### config.mk
export PLATFORM = asap7
export DESIGN_NAME = mux4_arbiter
export DESIGN_NICKNAME = d
export VERILOG_FILES = /design/src/rtl/mux4_arbiter.sv
export SDC_FILE = /design/constraint.sdc
export NUM_CORES = 1
export LEC_CHECK = 0
export BUFFER_PORTS_ARGS = -buffer_cell BUFx2_ASAP7_75t_R
export CAP_MARGIN = 20
export CORE_MARGIN = 0.75
export CORE_UTILIZATION = 53
export CORNER = TC
export CTS_CLUSTER_DIAMETER = 20
export DETAILED_ROUTE_END_ITERATION = 6
export PLACE_DENSITY_LB_ADDON = 0.1
export REMOVE_ABC_BUFFERS = 1
export SYNTH_ARGS = -nofsm -noshare
export SYNTH_HDL_FRONTEND = slang
export SYNTH_SLANG_ARGS = --single-unit
### constraint.sdc
# times in ps, capacitances in fF
create_clock -name clk -period 305 [get_ports clk]
set_input_delay 61 -clock clk [delete_from_list [all_inputs] [get_ports clk]]
set_output_delay 61 -clock clk [all_outputs]
set_load 0.5 [all_outputs]
### src/rtl/mux4_arbiter.sv
// mux4_arbiter
//   Round-robin arbiter that shares a 4:1 data multiplexer among four
//   requesters. A registered one-hot grant selects one requester. Each
//   granted cycle with the grantee still requesting is a "beat": the
//   selected word is captured into y and y_valid pulses for that cycle.
//   A grant is held for at most MAX_BURST beats while another requester
//   is waiting. After that, the grant rotates to the next requester.
//
//   Optional feature (compile-time macro MUX4_ARB_FIXED_PRIO_EN):
//     When this macro is defined, the arbiter uses fixed priority
//     (requester 0 is highest) with no burst limit. A grant is then held
//     until the grantee drops req. ptr and cnt stay at 0 in this mode.
//
//   Parameters
//     DW        data width of d0..d3 and y
//     MAX_BURST beats per grant before forced rotation (>= 1)
//
//   Ports
//     clk      rising-edge clock
//     rst_n    asynchronous active-low reset
//     req      per-requester request lines
//     d0..d3   requester data, valid while the matching req bit is high
//     gnt      registered one-hot grant, zero when idle
//     sel      registered mux select (current or last grantee)
//     y        registered output word
//     y_valid  one-cycle strobe per transferred beat
//     busy     high while a grant is active
module mux4_arbiter #(
  parameter int DW        = 8,
  parameter int MAX_BURST = 4
) (
  input  logic          clk,
  input  logic          rst_n,
  input  logic [3:0]    req,
  input  logic [DW-1:0] d0,
  input  logic [DW-1:0] d1,
  input  logic [DW-1:0] d2,
  input  logic [DW-1:0] d3,
  output logic [3:0]    gnt,
  output logic [1:0]    sel,
  output logic [DW-1:0] y,
  output logic          y_valid,
  output logic          busy
);

  localparam int CW = (MAX_BURST > 1) ? $clog2(MAX_BURST) : 1;
  localparam logic [CW-1:0] CNT_LAST = CW'(MAX_BURST - 1);

  typedef enum logic {IDLE, GRANT} state_t;

  state_t        state, state_nxt;
  logic [1:0]    ptr, ptr_nxt;
  logic [1:0]    sel_nxt;
  logic [3:0]    gnt_nxt;
  logic [CW-1:0] cnt, cnt_nxt;
  logic [DW-1:0] y_nxt;
  logic          y_valid_nxt;
  logic [DW-1:0] d_sel;
  logic          beat;
  logic          rearb;
  logic [2:0]    win;  // {found, index}

  // Scan req starting at 'start' and wrapping. The lowest offset wins,
  // so the loop runs from high to low offset and the last hit is kept.
  function automatic logic [2:0] pick_rr(input logic [3:0] r, input logic [1:0] start);
    logic [2:0] res;
    logic [1:0] idx;
    res = 3'b000;
    for (int k = 3; k >= 0; k--) begin
      idx = start + 2'(k);
      if (r[idx]) res = {1'b1, idx};
    end
    return res;
  endfunction

  // Lowest set index wins.
  function automatic logic [2:0] pick_fixed(input logic [3:0] r);
    logic [2:0] res;
    res = 3'b000;
    for (int k = 3; k >= 0; k--) begin
      if (r[k]) res = {1'b1, 2'(k)};
    end
    return res;
  endfunction

  always_comb begin
    d_sel = d0;
    case (sel)
      2'd0: d_sel = d0;
      2'd1: d_sel = d1;
      2'd2: d_sel = d2;
      2'd3: d_sel = d3;
      default: d_sel = d0;
    endcase
  end

  assign beat = (state == GRANT) && req[sel];

`ifdef MUX4_ARB_FIXED_PRIO_EN
  assign win   = pick_fixed(req);
  assign rearb = ((state == IDLE) && (req != 4'b0000)) ||
                 ((state == GRANT) && !req[sel]);
`else
  logic [3:0] others;
  // Requesters other than the current grantee that are waiting.
  assign others = req & ~(4'b0001 << sel);
  assign win    = pick_rr(req, ptr);
  assign rearb  = ((state == IDLE) && (req != 4'b0000)) ||
                  ((state == GRANT) && !req[sel]) ||
                  (beat && (cnt == CNT_LAST) && (others != 4'b0000));
`endif

  always_comb begin
    state_nxt   = state;
    sel_nxt     = sel;
    gnt_nxt     = gnt;
    ptr_nxt     = ptr;
    cnt_nxt     = cnt;
    y_nxt       = y;
    y_valid_nxt = 1'b0;

    if (beat) begin
      y_nxt       = d_sel;
      y_valid_nxt = 1'b1;
      // When no other requester is waiting at the limit, the count wraps and the grant is held.
      cnt_nxt     = (cnt == CNT_LAST) ? '0 : cnt + 1'b1;
    end

    if (rearb) begin
      if (win[2]) begin
        state_nxt = GRANT;
        sel_nxt   = win[1:0];
        gnt_nxt   = 4'b0001 << win[1:0];
        ptr_nxt   = win[1:0] + 2'd1;
        cnt_nxt   = '0;
      end else begin
        state_nxt = IDLE;
        gnt_nxt   = 4'b0000;
      end
    end

`ifdef MUX4_ARB_FIXED_PRIO_EN
    ptr_nxt = 2'd0;
    cnt_nxt = '0;
`endif
  end

  always_ff @(posedge clk or negedge rst_n) begin
    if (!rst_n) begin
      state   <= IDLE;
      gnt     <= 4'b0000;
      sel     <= 2'd0;
      ptr     <= 2'd0;
      cnt     <= '0;
      y       <= '0;
      y_valid <= 1'b0;
    end else begin
      state   <= state_nxt;
      gnt     <= gnt_nxt;
      sel     <= sel_nxt;
      ptr     <= ptr_nxt;
      cnt     <= cnt_nxt;
      y       <= y_nxt;
      y_valid <= y_valid_nxt;
    end
  end

  assign busy = (state == GRANT);

endmodule

Yosys cells after proc, flatten, opt, wreduce, memory -nomap -nowiden
Index checks and enable logic that the tools add are counted.
{ "word_totals": {"ram_bits": 0, "word_cells": 60, "latch_bits": 0, "regBits": 20, "in_bits": 38, "memories": 0, "mem_bits_ro": 0} }
{ "classes": {"n_div": 0, "bitwise_logic": 3, "eq_ne": 4, "mul": 0, "n_addsub": 5, "n_mux": 22, "order_cmp": 5, "shift": 2, "reduce_logical": 12} }
{ "ops": {"columns": ["cell", "count"], "rows": [
  ["one-hot mux 8 bit (4 select lines)", 1],
  ["less-than comparator 2 x 3 -> 1 bit (second input constant)", 5],
  ["two-way mux 3 bit", 4],
  ["binary-select mux 1 bit (select 2 bit)", 5],
  ["two-way mux 2 bit", 4],
  ["nonzero test 4 bit", 2],
  ["<< shifter 1 x 2 -> 4 bit (first input constant)", 2],
  ["two-way mux 1 bit", 7],
  ["adder 2 x 1 -> 2 bit (second input constant)", 3],
  ["== test 2 bit (second input constant)", 3],
  ["logical AND 1 bit", 5],
  ["adder 2 bit (second input constant)", 2],
  ["bitwise AND 4 bit", 1],
  ["two-way mux 4 bit", 1],
  ["inverter 4 bit", 1],
  ["== test 2 x 1 -> 1 bit (second input constant)", 1],
  ["zero test 2 bit", 1],
  ["logical OR 1 bit", 2],
  ["AND reduction 2 bit", 1],
  ["zero test 1 bit", 1],
  ["inverter 1 bit", 1]
]} }

Depth between registers and ports, before layout
Gate-level depths: netlist of the first run.
{ "depth": {"depth_word": 9, "ltp_mapped": 7, "ltp_nobuf": 5} }

Worst setup path before layout of the first run
OpenSTA, ideal clock, no wires.
{ "synth_path": {"path_type": "register -> register", "startpoint": "register sel[0]", "endpoint": "register cnt[1]", "path_stages_with_launch": 8, "arrival_ps": 219.4, "required_ps": 286.2, "setup_time_ps": 18.8, "setup_slack_ps": 66.7, "path_buffers": 2, "synth_period_minus_slack_ps": 238.3, "path_cell_list": "DFFASRHQNx1 > BUFx6f > AND2x2 > AO211x2 > AND3x4 > BUFx12f > AO21x1 > OA21x2"} }
{ "synth_between": {"elab_chain_cells": 7} }
{ "synth_lines": {"columns": ["item", "line", "rtl"], "rows": [
  ["start, declared", "40", "output logic [1:0] sel,"],
  ["start signal, assigned", "160", "sel <= sel_nxt;"],
  ["binary-select mux 1 bit (select 2 bit) / << shifter 1 x 2 -> 4 bit (equally long branches)", "97, 109, 106", null],
  ["two-way mux 1 bit (implied by the code) / inverter 4 bit (equally long branches)", "97, 109, 106", null],
  ["zero test 1 bit (tied with other cells)", "109", "((state == GRANT) && !req[sel]) ||"],
  ["logical AND 1 bit (tied with other cells)", "109", null],
  ["logical OR 1 bit / logical AND 1 bit (equally long branches)", "108, 110", null],
  ["logical OR 1 bit", "109", null],
  ["two-way mux 2 bit (*)", "129", "if (rearb) begin"],
  ["named net cnt_nxt[1]", "55", "logic [CW-1:0] cnt, cnt_nxt;"],
  ["end signal, assigned", "162", "cnt <= cnt_nxt;"],
  ["end, declared", "55", null]
]} }
The timed path passes the listed nets; every way through them passes the cells marked *. The select of a mux whose other input is x is not followed.
A chain may end at the register's enable or synchronous reset.

Worst setup path in the final report of the first run
{ "layout_path": {"startpoint": "register sel[1]", "endpoint": "output sel[1]"} }
No word-level cell between the ends.

==> metrics.log, run 1 <==
[metrics] CTS buffer count: 3
[metrics] number of vias after detailed routing: 1783
[metrics] max-capacitance violation count: 0
[metrics] number of standard-cell rows in the floorplan: 24
[metrics] final estimated routing congestion in global placement: 0.522
[metrics] layout overhead on the synthesized area: 25.2%
[metrics] most common library cell in the layout ignoring fill and taps: BUFx2_ASAP7_75t_R
[metrics] type of the most critical hold path: input pin to async pin
[metrics] clock latency on the worst-skew pair: 45 ps
[metrics] end of the worst register-to-register path: gnt[0]
[metrics] 1st-pass router iterations: 4
[metrics] launching element of the worst setup path: sel[1]
[metrics] most frequent cells in the layout: BUFx2_ASAP7_75t_R (56), INVx1_ASAP7_75t_R (40), OA211x2_ASAP7_75t_R (24), DFFASRHQNx1_ASAP7_75t_R (20), TIEHIx1_ASAP7_75t_R (20)
[metrics] flop-to-flop setup slack: 26 ps
[metrics] wire length on M3: 194 µm
[metrics] M2 routed wirelength after detailed routing: 149 µm
[metrics] Power Internal: 0.337 mW
[metrics] status: finished clean
[metrics] pin slew with the least headroom to its limit: 93.5 ps
[metrics] total power draw: 0.557 mW
[metrics] count of warnings emitted by yosys: 1
[metrics] Post-Syn Area per Cell: 0.126 µm²
[metrics] maximum clock rate: 3.58 GHz
[metrics] Root Buffer Master: BUFx2_ASAP7_75t_R
[metrics] # DRC: 0
[metrics] Avg WL per Cell: 1.36 µm
[metrics] power per standard cell area: 19500 nW/µm²
[metrics] setup violators final: 0
[metrics] clock group share of total power: 0.079
[metrics] post-route worst hold slack: 18.3 ps
[metrics] Worst Path Arrival: 218 ps
[metrics] worst setup path end: sel[1]
[metrics] Combinational Power Share: 0.640
[metrics] synthesized instance count: 181
[metrics] Setup TNS: 0 ps
[metrics] Worst R2R Path Depth: 5
[metrics] area after detailed placement: 28.1 µm²
[metrics] largest net degree at the start of global routing: 33
[metrics] die outline area: 64.9 µm²
[metrics] number of inserted filler cells in the final layout: 247
[metrics] number of violations reported at the end of detailed-routing iteration 0: 41
[metrics] NumNets Final: 290
[metrics] switching power as a share of total power: 0.395
[metrics] starting density of the core: 0.538
[metrics] final std cell area, no fill: 28.5 µm²
[metrics] number of clock sinks seen by CTS: 20
[metrics] vias per cell: 5.96
[metrics] cell area after technology mapping: 22.8 µm²
[metrics] Worst Setup Path Type: register to primary output
[metrics] count of pins over their slew limit: 0
[metrics] startpoint of the lowest-slack register-to-register path: sel[1]
[metrics] portion of total power attributed to sequential cells: 0.281
[metrics] overall routing resource usage: 0.0807
[metrics] post-route fraction of the period consumed by the critical path: 0.915
[metrics] relative slew slack: 0.708
[metrics] maximum buffer depth of the clock tree: 2
[metrics] IR Drop Worst-Case VDD: 4.52 mV
[metrics] total wire length after detailed routing: 406 µm
[metrics] unrepaired setup endpoints after global routing: no
[metrics] Worst setup SP type: register
[metrics] pre-CTS setup slack: 32.7 ps
[metrics] routed length on M4: 41 µm
[metrics] number of buffers added to fix hold violations after cts: 0
[metrics] share of synthesized area occupied by flip-flops and latches: 0.333
[metrics] category of the worst setup path capture point: primary output
[metrics] hpwl dp: 326 µm
[metrics] die extent in x: 8.06 µm
[metrics] CTS tree: done
[metrics] Core Region: 42.3 µm²
[metrics] final critical path time including I/O delays and setup: 279 ps
[metrics] IO Port Bufs: 53
[metrics] number of top-level pins: 54
[metrics] Pleak: 19.0 nW
[metrics] count of inserted antenna diode cells: 0
[metrics] wire length of the first global-routing pass: 701 µm
[metrics] Remaining Overflow, GRT: 0
[metrics] number of antenna-violating nets in the routed design: 0
[metrics] largest clock skew in the final design: 4.23 ps
[metrics] height of the die: 8.06 µm
[metrics] proportion of layout cells with a drive suffix above 1: 0.446
[metrics] post-cts repair resize count: 0
[metrics] CP Data Required Time: 244 ps
[metrics] vias in the first global route: 1698
[metrics] final critical-path setup slack: 25.8 ps
[metrics] Post-CTS Repair Setup Buffers: 0
[metrics] Net Sw Power: 0.220 mW
[metrics] number of levels the H-tree was split into: 1
[metrics] highest fanout seen on the critical path: 10
[metrics] flip-flop and latch count after synthesis: 20
[metrics] count of different cell masters after synthesis: 28
[metrics] clock slew seen by the registers of the worst setup and hold paths: 34 ps
[metrics] number of endpoints with negative hold slack in the final report: 0
## stage by stage
stage | util | cells
3_3_place_gp | 0.665 | 295
5_1_grt | 0.674 | 299
3_5_place_dp | 0.665 | 295
4_1_cts | 0.674 | 299
2_1_floorplan | - | 189
6_report | 0.674 | 299
## final cells by class
cell class                      count  area, µm²  area share
Tie cell                           20      0.875      0.0307
Sequential cell                    20       7.58       0.266
Multi-Input combinational cell    108       12.1       0.426
Tap cell                           48       1.40      0.0491
Timing Repair Buffer               58       4.30       0.151
Inverter                           41       1.84      0.0644
Clock buffer                        4      0.394      0.0138
## power groups by stage
stage                     logic [mW]  clock network [mW]  registers (mW)
after floorplan                0.269                   0           0.173
after global placement         0.355                   0           0.159
after detailed placement       0.357                   0           0.160
after CTS                      0.359              0.0446           0.157
after global routing           0.377              0.0467           0.159
final                          0.357              0.0440           0.157
## routing by layer
layer,vias up,global-route usage,share of wire
M7,-,0,0
M6,0,0,0
M5,0,0.0299,0.054
M4,30,0.0258,0.10
M3,116,0.158,0.48
M2,908,0.180,0.37
M1,729,-,-
## worst min-delay path by stage
stage | depth (start not counted) | startpoint | slack [ps] | to
finish | 1 | rst_n | 18 | y[2]
global route | 1 | rst_n | 19 | y[2]
CTS | 1 | rst_n | 20 | y[2]
floorplan | 0 | rst_n | 40 | busy
global placement | 2 | y[6] | 73 | y[6]
detailed placement | 2 | y[2] | 72 | y[2]
## synth_stat cells, drive strengths merged
| library cell | instances | share of area |
|---|---|---|
| INV | 41 | 0.081 |
| OA211 | 24 | 0.12 |
| DFFASRHQN | 20 | 0.33 |
| NAND2 | 17 | 0.065 |
| OAI21 | 12 | 0.061 |
| BUF | 11 | 0.052 |
| OA21 | 10 | 0.045 |
| AO21 | 8 | 0.031 |
| AND2 | 6 | 0.023 |
| AND3 | 6 | 0.028 |
| AO211 | 5 | 0.051 |
| NOR2 | 5 | 0.019 |
| AO221 | 3 | 0.019 |
| AOI21 | 2 | 0.010 |
| OR3 | 2 | 0.0077 |
| OR5 | 2 | 0.010 |
| AND4 | 1 | 0.0045 |
| AO31 | 1 | 0.010 |
| AOI22 | 1 | 0.0064 |
| NOR3 | 1 | 0.0070 |
| OR2 | 1 | 0.0038 |
| TIEHI | 1 | 0.0019 |
| XNOR2 | 1 | 0.0070 |
## critical path, stage by stage (launching register included)
cell and delay, ps:
DFFASRHQNx1_ASAP7_75t_R 88, INVx1_ASAP7_75t_R 30, BUFx3_ASAP7_75t_R 32, BUFx2_ASAP7_75t_R 21
## cells by family after synthesis
logic type / after synthesis / synth area share
compound gates: 66 / 0.357
xor+xnor: 1 / 0.00704
buf+inv: 52 / 0.132
simple gates: 41 / 0.169
other cells: 1 / 0.00192
flops: 20 / 0.333
## state kept, by name, indices dropped and copies added (netlist names)
name / cells
y: 8
gnt: 4
cnt: 2
ptr: 2
sel: 2
busy: 1
y_valid: 1
(Power assumes the default switching activity.)
==> run 2: changes to the inputs <==
--- a/config.mk
+++ b/config.mk
@@ -5,6 +5,7 @@
 export SDC_FILE = /design/constraint.sdc
 export NUM_CORES = 1
 export LEC_CHECK = 0
+export ABC_AREA = 1
 export BUFFER_PORTS_ARGS = -buffer_cell BUFx2_ASAP7_75t_R
 export CAP_MARGIN = 20
 export CORE_MARGIN = 0.75
==> metrics.log, run 2 <==
[metrics] wire length on M3: 199 µm (+2.6%)
[metrics] flop-to-flop setup slack: 10 ps (-16 ps)
[metrics] end of the worst register-to-register path: cnt[1]
[metrics] hpwl dp: 380 µm (+16%)
[metrics] CTS tree: done
[metrics] IO Port Bufs: 53 (unchanged)
[metrics] vias per cell: 5.71 (-4.3%)
[metrics] CP Data Required Time: 337 ps (+93 ps)
[metrics] number of flip-flops in the largest register: 8 (unchanged)
[metrics] most numerous cell in the Yosys netlist: INVx1_ASAP7_75t_R
[metrics] share of synthesized area occupied by flip-flops and latches: 0.321 (-0.0115)
[metrics] power per standard cell area: 25100 nW/µm² (+29%)
[metrics] final critical path time including I/O delays and setup: 295 ps (+16.0 ps)
[metrics] clock latency on the worst-skew pair: 48 ps (+2 ps)
[metrics] pre-CTS setup slack: -0.213 ps (-32.9 ps)
[metrics] share of flip-flops with an asynchronous set or reset: 1.00 (unchanged)
[metrics] fraction of post-synthesis cell area in the top cell type by area: 0.321 (-0.0115)
[metrics] largest net degree at the start of global routing: 21 (-36%)
[metrics] # DRC: 0 (unchanged)
[metrics] number of endpoints with negative hold slack in the final report: 0 (unchanged)
[metrics] area after detailed placement: 30.0 µm² (+6.7%)
[metrics] overall routing resource usage: 0.0866 (+0.00584)
[metrics] startpoint of the lowest-slack register-to-register path: ptr[0]
[metrics] cell types with the highest counts after synthesis: INVx1_ASAP7_75t_R (26), NAND2x1_ASAP7_75t_R (21), DFFASRHQNx1_ASAP7_75t_R (20)
[metrics] number of clock sinks seen by CTS: 20 (unchanged)
[metrics] wire length of the first global-routing pass: 751 µm (+7.1%)
[metrics] clock slew seen by the registers of the worst setup and hold paths: 36 ps (+2 ps)
[metrics] Worst R2R Path Depth: 9 (+4)
[metrics] synthesized instance count: 187 (+3.3%)
[metrics] cell type with the largest total area after synthesis: DFFASRHQNx1_ASAP7_75t_R
[metrics] most common library cell in the layout ignoring fill and taps: BUFx2_ASAP7_75t_R
[metrics] Worst setup SP type: register
[metrics] M2 routed wirelength after detailed routing: 186 µm (+25%)
[metrics] largest clock skew in the final design: 4.35 ps (+0.128 ps)
[metrics] proportion of layout cells with a drive suffix above 1: 0.419 (-0.0269)
[metrics] CTS buffer count: 3 (unchanged)
[metrics] setup violators final: 0 (unchanged)
[metrics] count of inserted antenna diode cells: 0 (unchanged)
[metrics] number of antenna-violating nets in the routed design: 0 (unchanged)
[metrics] Register Area: 7.58 µm² (unchanged)
[metrics] max-capacitance violation count: 0 (unchanged)
[metrics] most frequent cells in the layout: BUFx2_ASAP7_75t_R (56), INVx1_ASAP7_75t_R (26), DFFASRHQNx1_ASAP7_75t_R (20), TIEHIx1_ASAP7_75t_R (20), NAND2x1_ASAP7_75t_R (19)
[metrics] final critical-path setup slack: 9.88 ps (-16.0 ps)
[metrics] Remaining Overflow, GRT: 0 (unchanged)
[metrics] area occupied by multi-input gates: 13.8 µm² (+13%)
[metrics] number of vias after detailed routing: 1866 (+4.7%)
[metrics] type of the most critical hold path: input pin to async pin
[metrics] height of the die: 8.17 µm (+1.4%)
[metrics] NumNets Final: 318 (+9.7%)
[metrics] Worst Path Arrival: 327 ps (+109 ps)
[metrics] leading registers by flop count: y: 8 flops, gnt: 4 flops
[metrics] Worst Setup Path Type: register to register
[metrics] layout overhead on the synthesized area: 33.5%
[metrics] IR Drop Worst-Case VDD: 6.14 mV (+36%)
[metrics] Core Region: 43.0 µm² (+1.7%)
[metrics] post-route worst hold slack: 16.7 ps (-1.53 ps)
[metrics] final std cell area, no fill: 31.5 µm² (+10%)
[metrics] maximum clock rate: 3.39 GHz (-5.4%)
[metrics] Finished Core Util: 0.732 (+0.0581)
[metrics] category of the worst setup path capture point: register
[metrics] number of levels the H-tree was split into: 1 (unchanged)
[metrics] Pleak: 21.8 nW (+14%)
[metrics] relative slew slack: 0.725 (+0.0169)
[metrics] pin slew with the least headroom to its limit: 88.1 ps (-5.39 ps)
[metrics] count of pins over their slew limit: 0 (unchanged)
[metrics] Root Buffer Master: BUFx2_ASAP7_75t_R
[metrics] die outline area: 66.8 µm² (+2.9%)
[metrics] number of top-level pins: 54 (unchanged)
[metrics] die extent in x: 8.17 µm (+1.4%)
[metrics] highest fanout seen on the critical path: 11 (+1)
[metrics] Avg WL per Cell: 1.38 µm (+1.8%)
[metrics] count of warnings emitted by yosys: 1 (unchanged)
[metrics] total wire length after detailed routing: 452 µm (+11%)
[metrics] 1st-pass router iterations: 3 (-1)
[metrics] cell area after technology mapping: 23.6 µm² (+3.6%)
[metrics] register with the most flip-flops: y
[metrics] routed length on M4: 44 µm (+7.3%)
[metrics] maximum buffer depth of the clock tree: 2 (unchanged)
[metrics] status: finished clean
[metrics] leading post-synthesis cells by cell area: DFFASRHQNx1_ASAP7_75t_R (32%), NAND2x1_ASAP7_75t_R (7.8%), OAI21x1_ASAP7_75t_R (6.4%)
[metrics] number of violations reported at the end of detailed-routing iteration 0: 24 (-41%)
[metrics] Post-Syn Area per Cell: 0.126 µm² (+0.26%)
[metrics] number of inserted filler cells in the final layout: 254 (+2.8%)
[metrics] Post-synth top flop: DFFASRHQNx1_ASAP7_75t_R
[metrics] final estimated routing congestion in global placement: 0.527 (+0.86%)
[metrics] vias in the first global route: 1793 (+5.6%)
[metrics] starting density of the core: 0.548 (+0.0102)
[metrics] count of different cell masters after synthesis: 31 (+11%)
[metrics] post-route fraction of the period consumed by the critical path: 0.968 (+0.0523)
[metrics] number of standard-cell rows in the floorplan: 24 (unchanged)
[metrics] flip-flop and latch count after synthesis: 20 (unchanged)
[run 2: cell types whose count changed in the layout (fill, tap and decap cells not counted), moves of 6 or more]
cell	previous run	this run
AO21x1_ASAP7_75t_R	8	16
AOI21x1_ASAP7_75t_R	2	8
BUFx3_ASAP7_75t_R	5	18
INVx1_ASAP7_75t_R	40	26
NAND2x2_ASAP7_75t_R	0	10
NOR2x1_ASAP7_75t_R	5	14
OA211x2_ASAP7_75t_R	24	0
OA21x2_ASAP7_75t_R	10	3
[run 2: worst max path at each step]
stage | slack [ps] | end | start
2_1_floorplan | -96 | cnt[0] | sel[1]
3_3_place_gp | 7 | gnt[1] | sel[1]
3_5_place_dp | -0.2 | gnt[2] | sel[1]
4_1_cts | 2 | gnt[2] | ptr[0]
5_1_grt | -0.7 | gnt[1] | ptr[0]
6_report | 10 | cnt[1] | ptr[0]
[run 2: per-layer routing]
layer,GRT usage,share of wire,vias to the layer above
M1,-,-,767
M2,0.200,0.41,986
M3,0.161,0.44,88
M4,0.0335,0.097,25
M5,0.0300,0.044,0
M6,0,0,0
M7,0,0,-
[run 2: final cells by class]
class / instances / share of cell area
clock buffers: 3 / 0.00694
clock inverters: 1 / 0.00231
inverters: 33 / 0.0500
multi-input cells: 127 / 0.437
flip-flops and latches: 20 / 0.241
well taps: 48 / 0.0444
tie cells: 20 / 0.0278
repair buffers: 75 / 0.191
[run 2: where the power goes]
group / total (mW) / switching [mW] / internal (mW)
registers: 0.151 / 0.0209 / 0.130
clock network: 0.0371 / 0.0255 / 0.0116
logic: 0.603 / 0.327 / 0.276
[run 2: logic make-up after synthesis]
logic type	share of synthesized area
AND/OR/NAND/NOR	0.312
buffers and inverters	0.101
flip-flops	0.321
other	0.00185
AO/OA/AOI/OAI	0.250
XOR/XNOR	0.0142
[run 2: critical path: stages (launching register included)]
cell                     delay (ps)
DFFASRHQNx1_ASAP7_75t_R          67
BUFx6f_ASAP7_75t_R               28
AND2x2_ASAP7_75t_R               27
NOR2x1_ASAP7_75t_R               21
NAND2x2_ASAP7_75t_R              13
NOR3x1_ASAP7_75t_R               19
AOI21x1_ASAP7_75t_R              21
OAI21x1_ASAP7_75t_R              19
BUFx6f_ASAP7_75t_R               30
AND3x1_ASAP7_75t_R               29
[run 2: through the flow]
stage	power [mW]	instances	setup TNS (ps)
4_1_cts	0.768	319	0
3_3_place_gp	0.717	313	0
6_report	0.791	327	0
3_5_place_dp	0.723	313	-0.213
5_1_grt	0.828	327	-1.18
2_1_floorplan	0.595	200	-856
[run 2: repair_timing]
| item | 4_1_cts | 5_1_grt |
|---|---|---|
| resized for setup | 1 | 3 |
| setup buffers | 2 | 8 |
| pin swaps | 0 | 4 |
| endpoints found under the setup margin | 3 | 9 |
| hold buffers | 0 | 0 |
| hold endpoints to repair | 0 | 0 |
==> run 3: changes to the inputs <==
--- a/config.mk
+++ b/config.mk
@@ -6,7 +6,7 @@
 export NUM_CORES = 1
 export LEC_CHECK = 0
 export ABC_AREA = 1
-export BUFFER_PORTS_ARGS = -buffer_cell BUFx2_ASAP7_75t_R
+export BUFFER_PORTS_ARGS = -buffer_cell BUFx4_ASAP7_75t_R
 export CAP_MARGIN = 20
 export CORE_MARGIN = 0.75
 export CORE_UTILIZATION = 53
==> metrics.log, run 3 (synthesis results as in run 2) <==
[metrics] clock slew seen by the registers of the worst setup and hold paths: 37 ps (about the same)
[metrics] relative slew slack: 0.840 (+0.115)
[metrics] end of the worst register-to-register path: cnt[1]
[metrics] Root Buffer Master: BUFx2_ASAP7_75t_R
[metrics] largest net degree at the start of global routing: 21 (unchanged)
[metrics] Power Internal: 0.439 mW (+5.1%)
[metrics] highest fanout seen on the critical path: 12 (+1)
[metrics] Remaining Overflow, GRT: 0 (unchanged)
[metrics] CTS tree: done
[metrics] vias per cell: 5.75 (+0.72%)
[metrics] power per standard cell area: 24800 nW/µm² (-1.1%)
[metrics] Core Region: 43.0 µm² (unchanged)
[metrics] launching element of the worst setup path: ptr[0]
[metrics] number of antenna-violating nets in the routed design: 0 (unchanged)
[metrics] maximum clock rate: 3.35 GHz (-1.1%)
[metrics] Net Sw Power: 0.376 mW (+0.51%)
[metrics] switching power as a share of total power: 0.461 (-0.0112)
[metrics] number of cells after detailed placement: 312 (-0.32%)
[metrics] overall routing resource usage: 0.0872 (+0.000620)
[metrics] number of buffers added to fix hold violations after cts: 0 (unchanged)
[metrics] unrepaired setup endpoints after global routing: yes
[metrics] category of the worst setup path capture point: register
[metrics] setup violators final: 0 (unchanged)
[metrics] IR Drop Worst-Case VDD: 5.59 mV (-8.9%)
[metrics] Combinational Power Share: 0.772 (+0.009)
[metrics] Worst R2R Path Depth: 9 (unchanged)
[metrics] proportion of layout cells with a drive suffix above 1: 0.412 (-0.00780)
[metrics] Worst setup SP type: register
[metrics] portion of total power attributed to sequential cells: 0.183 (-0.008)
[metrics] clock group share of total power: 0.045 (-0.002)
[metrics] post-route fraction of the period consumed by the critical path: 0.979 (+0.0112)
[metrics] 1st-pass router iterations: 2 (-1)
[metrics] count of pins over their slew limit: 0 (unchanged)
[metrics] Finished Core Util: 0.762 (+0.0301)
[metrics] type of the most critical hold path: input pin to async pin
[metrics] pin slew with the least headroom to its limit: 51.2 ps (-36.9 ps)
[metrics] die extent in x: 8.17 µm (unchanged)
[metrics] most common library cell in the layout ignoring fill and taps: BUFx4_ASAP7_75t_R
[metrics] vias in the first global route: 1826 (+1.8%)
[metrics] # DRC: 0 (unchanged)
[metrics] number of endpoints with negative hold slack in the final report: 0 (unchanged)
[metrics] number of top-level pins: 54 (unchanged)
[metrics] final critical path time including I/O delays and setup: 299 ps (+3.41 ps)
[metrics] number of clock sinks seen by CTS: 20 (unchanged)
[metrics] hpwl dp: 383 µm (+1.0%)
[metrics] NumNets Final: 316 (-0.63%)
[metrics] maximum buffer depth of the clock tree: 2 (unchanged)
[metrics] number of standard-cell rows in the floorplan: 24 (unchanged)
[metrics] register with the most flip-flops: y
[metrics] Worst Setup Path Type: register to register
[metrics] Avg WL per Cell: 1.42 µm (+3.1%)
[metrics] number of flip-flops in the largest register: 8 (unchanged)
[metrics] count of inserted antenna diode cells: 0 (unchanged)
[metrics] leading registers by flop count: y: 8 flops, gnt: 4 flops
[metrics] flop-to-flop setup slack: 6 ps (-3 ps)
[metrics] starting density of the core: 0.548 (unchanged)
[metrics] max-capacitance violation count: 0 (unchanged)
[metrics] largest clock skew in the final design: 4.80 ps (+0.446 ps)
[metrics] CP Data Required Time: 335 ps (about the same)
[metrics] clock latency on the worst-skew pair: 47 ps (about the same)
[metrics] CTS buffer count: 3 (unchanged)
[metrics] final estimated routing congestion in global placement: 0.517 (-1.9%)
[metrics] Pleak: 24.2 nW (+11%)
[metrics] layout overhead on the synthesized area: 39.0%
[metrics] number of levels the H-tree was split into: 1 (unchanged)
[metrics] die outline area: 66.8 µm² (unchanged)
[metrics] final cell count without fillers: 325 (-0.61%)
[metrics] IO Port Bufs: 53 (unchanged)
[metrics] final std cell area, no fill: 32.8 µm² (+4.1%)
[metrics] area after detailed placement: 31.6 µm² (+5.0%)
[metrics] post-route worst hold slack: 13.2 ps (-3.56 ps)
[metrics] status: finished clean
[metrics] number of vias after detailed routing: 1868 (+0.11%)
[metrics] Worst Path Arrival: 329 ps (+2 ps)
[metrics] height of the die: 8.17 µm (unchanged)
[metrics] most frequent cells in the layout: BUFx4_ASAP7_75t_R (53), INVx1_ASAP7_75t_R (26), NAND2x1_ASAP7_75t_R (20), DFFASRHQNx1_ASAP7_75t_R (20), TIEHIx1_ASAP7_75t_R (20)
[metrics] startpoint of the lowest-slack register-to-register path: ptr[0]
[metrics] wire length of the first global-routing pass: 767 µm (+2.1%)
[metrics] number of violations reported at the end of detailed-routing iteration 0: 22 (-8.3%)
[metrics] total wire length after detailed routing: 463 µm (+2.4%)
[run 3: worst max path at each step]
stage / to / slack, ps / cells past startpoint
CTS: gnt[2] / 3 / 9
global route: gnt[2] / -1 / 11
global placement: gnt[1] / 6 / 10
detailed placement: gnt[2] / -0.8 / 9
finish: cnt[1] / 6 / 9
floorplan: cnt[0] / -96 / 8
[run 3: through the flow]
step	total power, mW	TNS, ps	setup slack, ps
2_1_floorplan	0.595	-856	-95.7
3_3_place_gp	0.744	0	5.91
3_5_place_dp	0.750	-0.792	-0.792
4_1_cts	0.795	0	2.69
5_1_grt	0.855	-1.30	-1.17
6_report	0.815	0	6.46
[run 3: power by group through the flow]
stage / clock (mW) / combinational, mW / sequential [mW]
2_1_floorplan: 0 / 0.421 / 0.174
3_3_place_gp: 0 / 0.586 / 0.157
3_5_place_dp: 0 / 0.592 / 0.158
4_1_cts: 0.0371 / 0.609 / 0.149
5_1_grt: 0.0389 / 0.665 / 0.151
6_report: 0.0366 / 0.629 / 0.149
[run 3: area by class of cell]
cell class,count,area (µm²)
clock buffers,3,0.219
clock inverters,1,0.0729
fillers,246,10.2
inverters,33,1.59
multi-input cells,127,13.7
flip-flops and latches,20,7.58
well taps,48,1.40
tie cells,20,0.875
repair buffers,73,7.36
[run 3: critical path: stages (launching register included)]
cell and delay [ps]:
DFFASRHQNx1_ASAP7_75t_R 67, BUFx6f_ASAP7_75t_R 28, AND2x2_ASAP7_75t_R 29, NOR2x1_ASAP7_75t_R 21, NAND2x2_ASAP7_75t_R 13, NOR3x1_ASAP7_75t_R 19, AOI21x1_ASAP7_75t_R 21, OAI21x1_ASAP7_75t_R 25
BUFx6f_ASAP7_75t_R 27, AND3x1_ASAP7_75t_R 25
[run 3: layer usage]
| metal | vias to the layer above | wire length, µm | share of wire | GRT usage |
|---|---|---|---|---|
| M2 | 981 | 172 | 0.37 | 0.195 |
| M5 | 0 | 21 | 0.045 | 0.0261 |
| M6 | 0 | 0 | 0 | 0 |
| M1 | 763 | - | - | - |
| M7 | - | 0 | 0 | 0 |
| M3 | 97 | 217 | 0.47 | 0.170 |
| M4 | 27 | 51 | 0.11 | 0.0335 |
[run 3: repair_timing]
item,CTS,global route
setup buffers,3,6
pin swaps,0,3
endpoints found under the setup margin,2,3
gates resized for setup,1,4
hold endpoints to repair,0,0
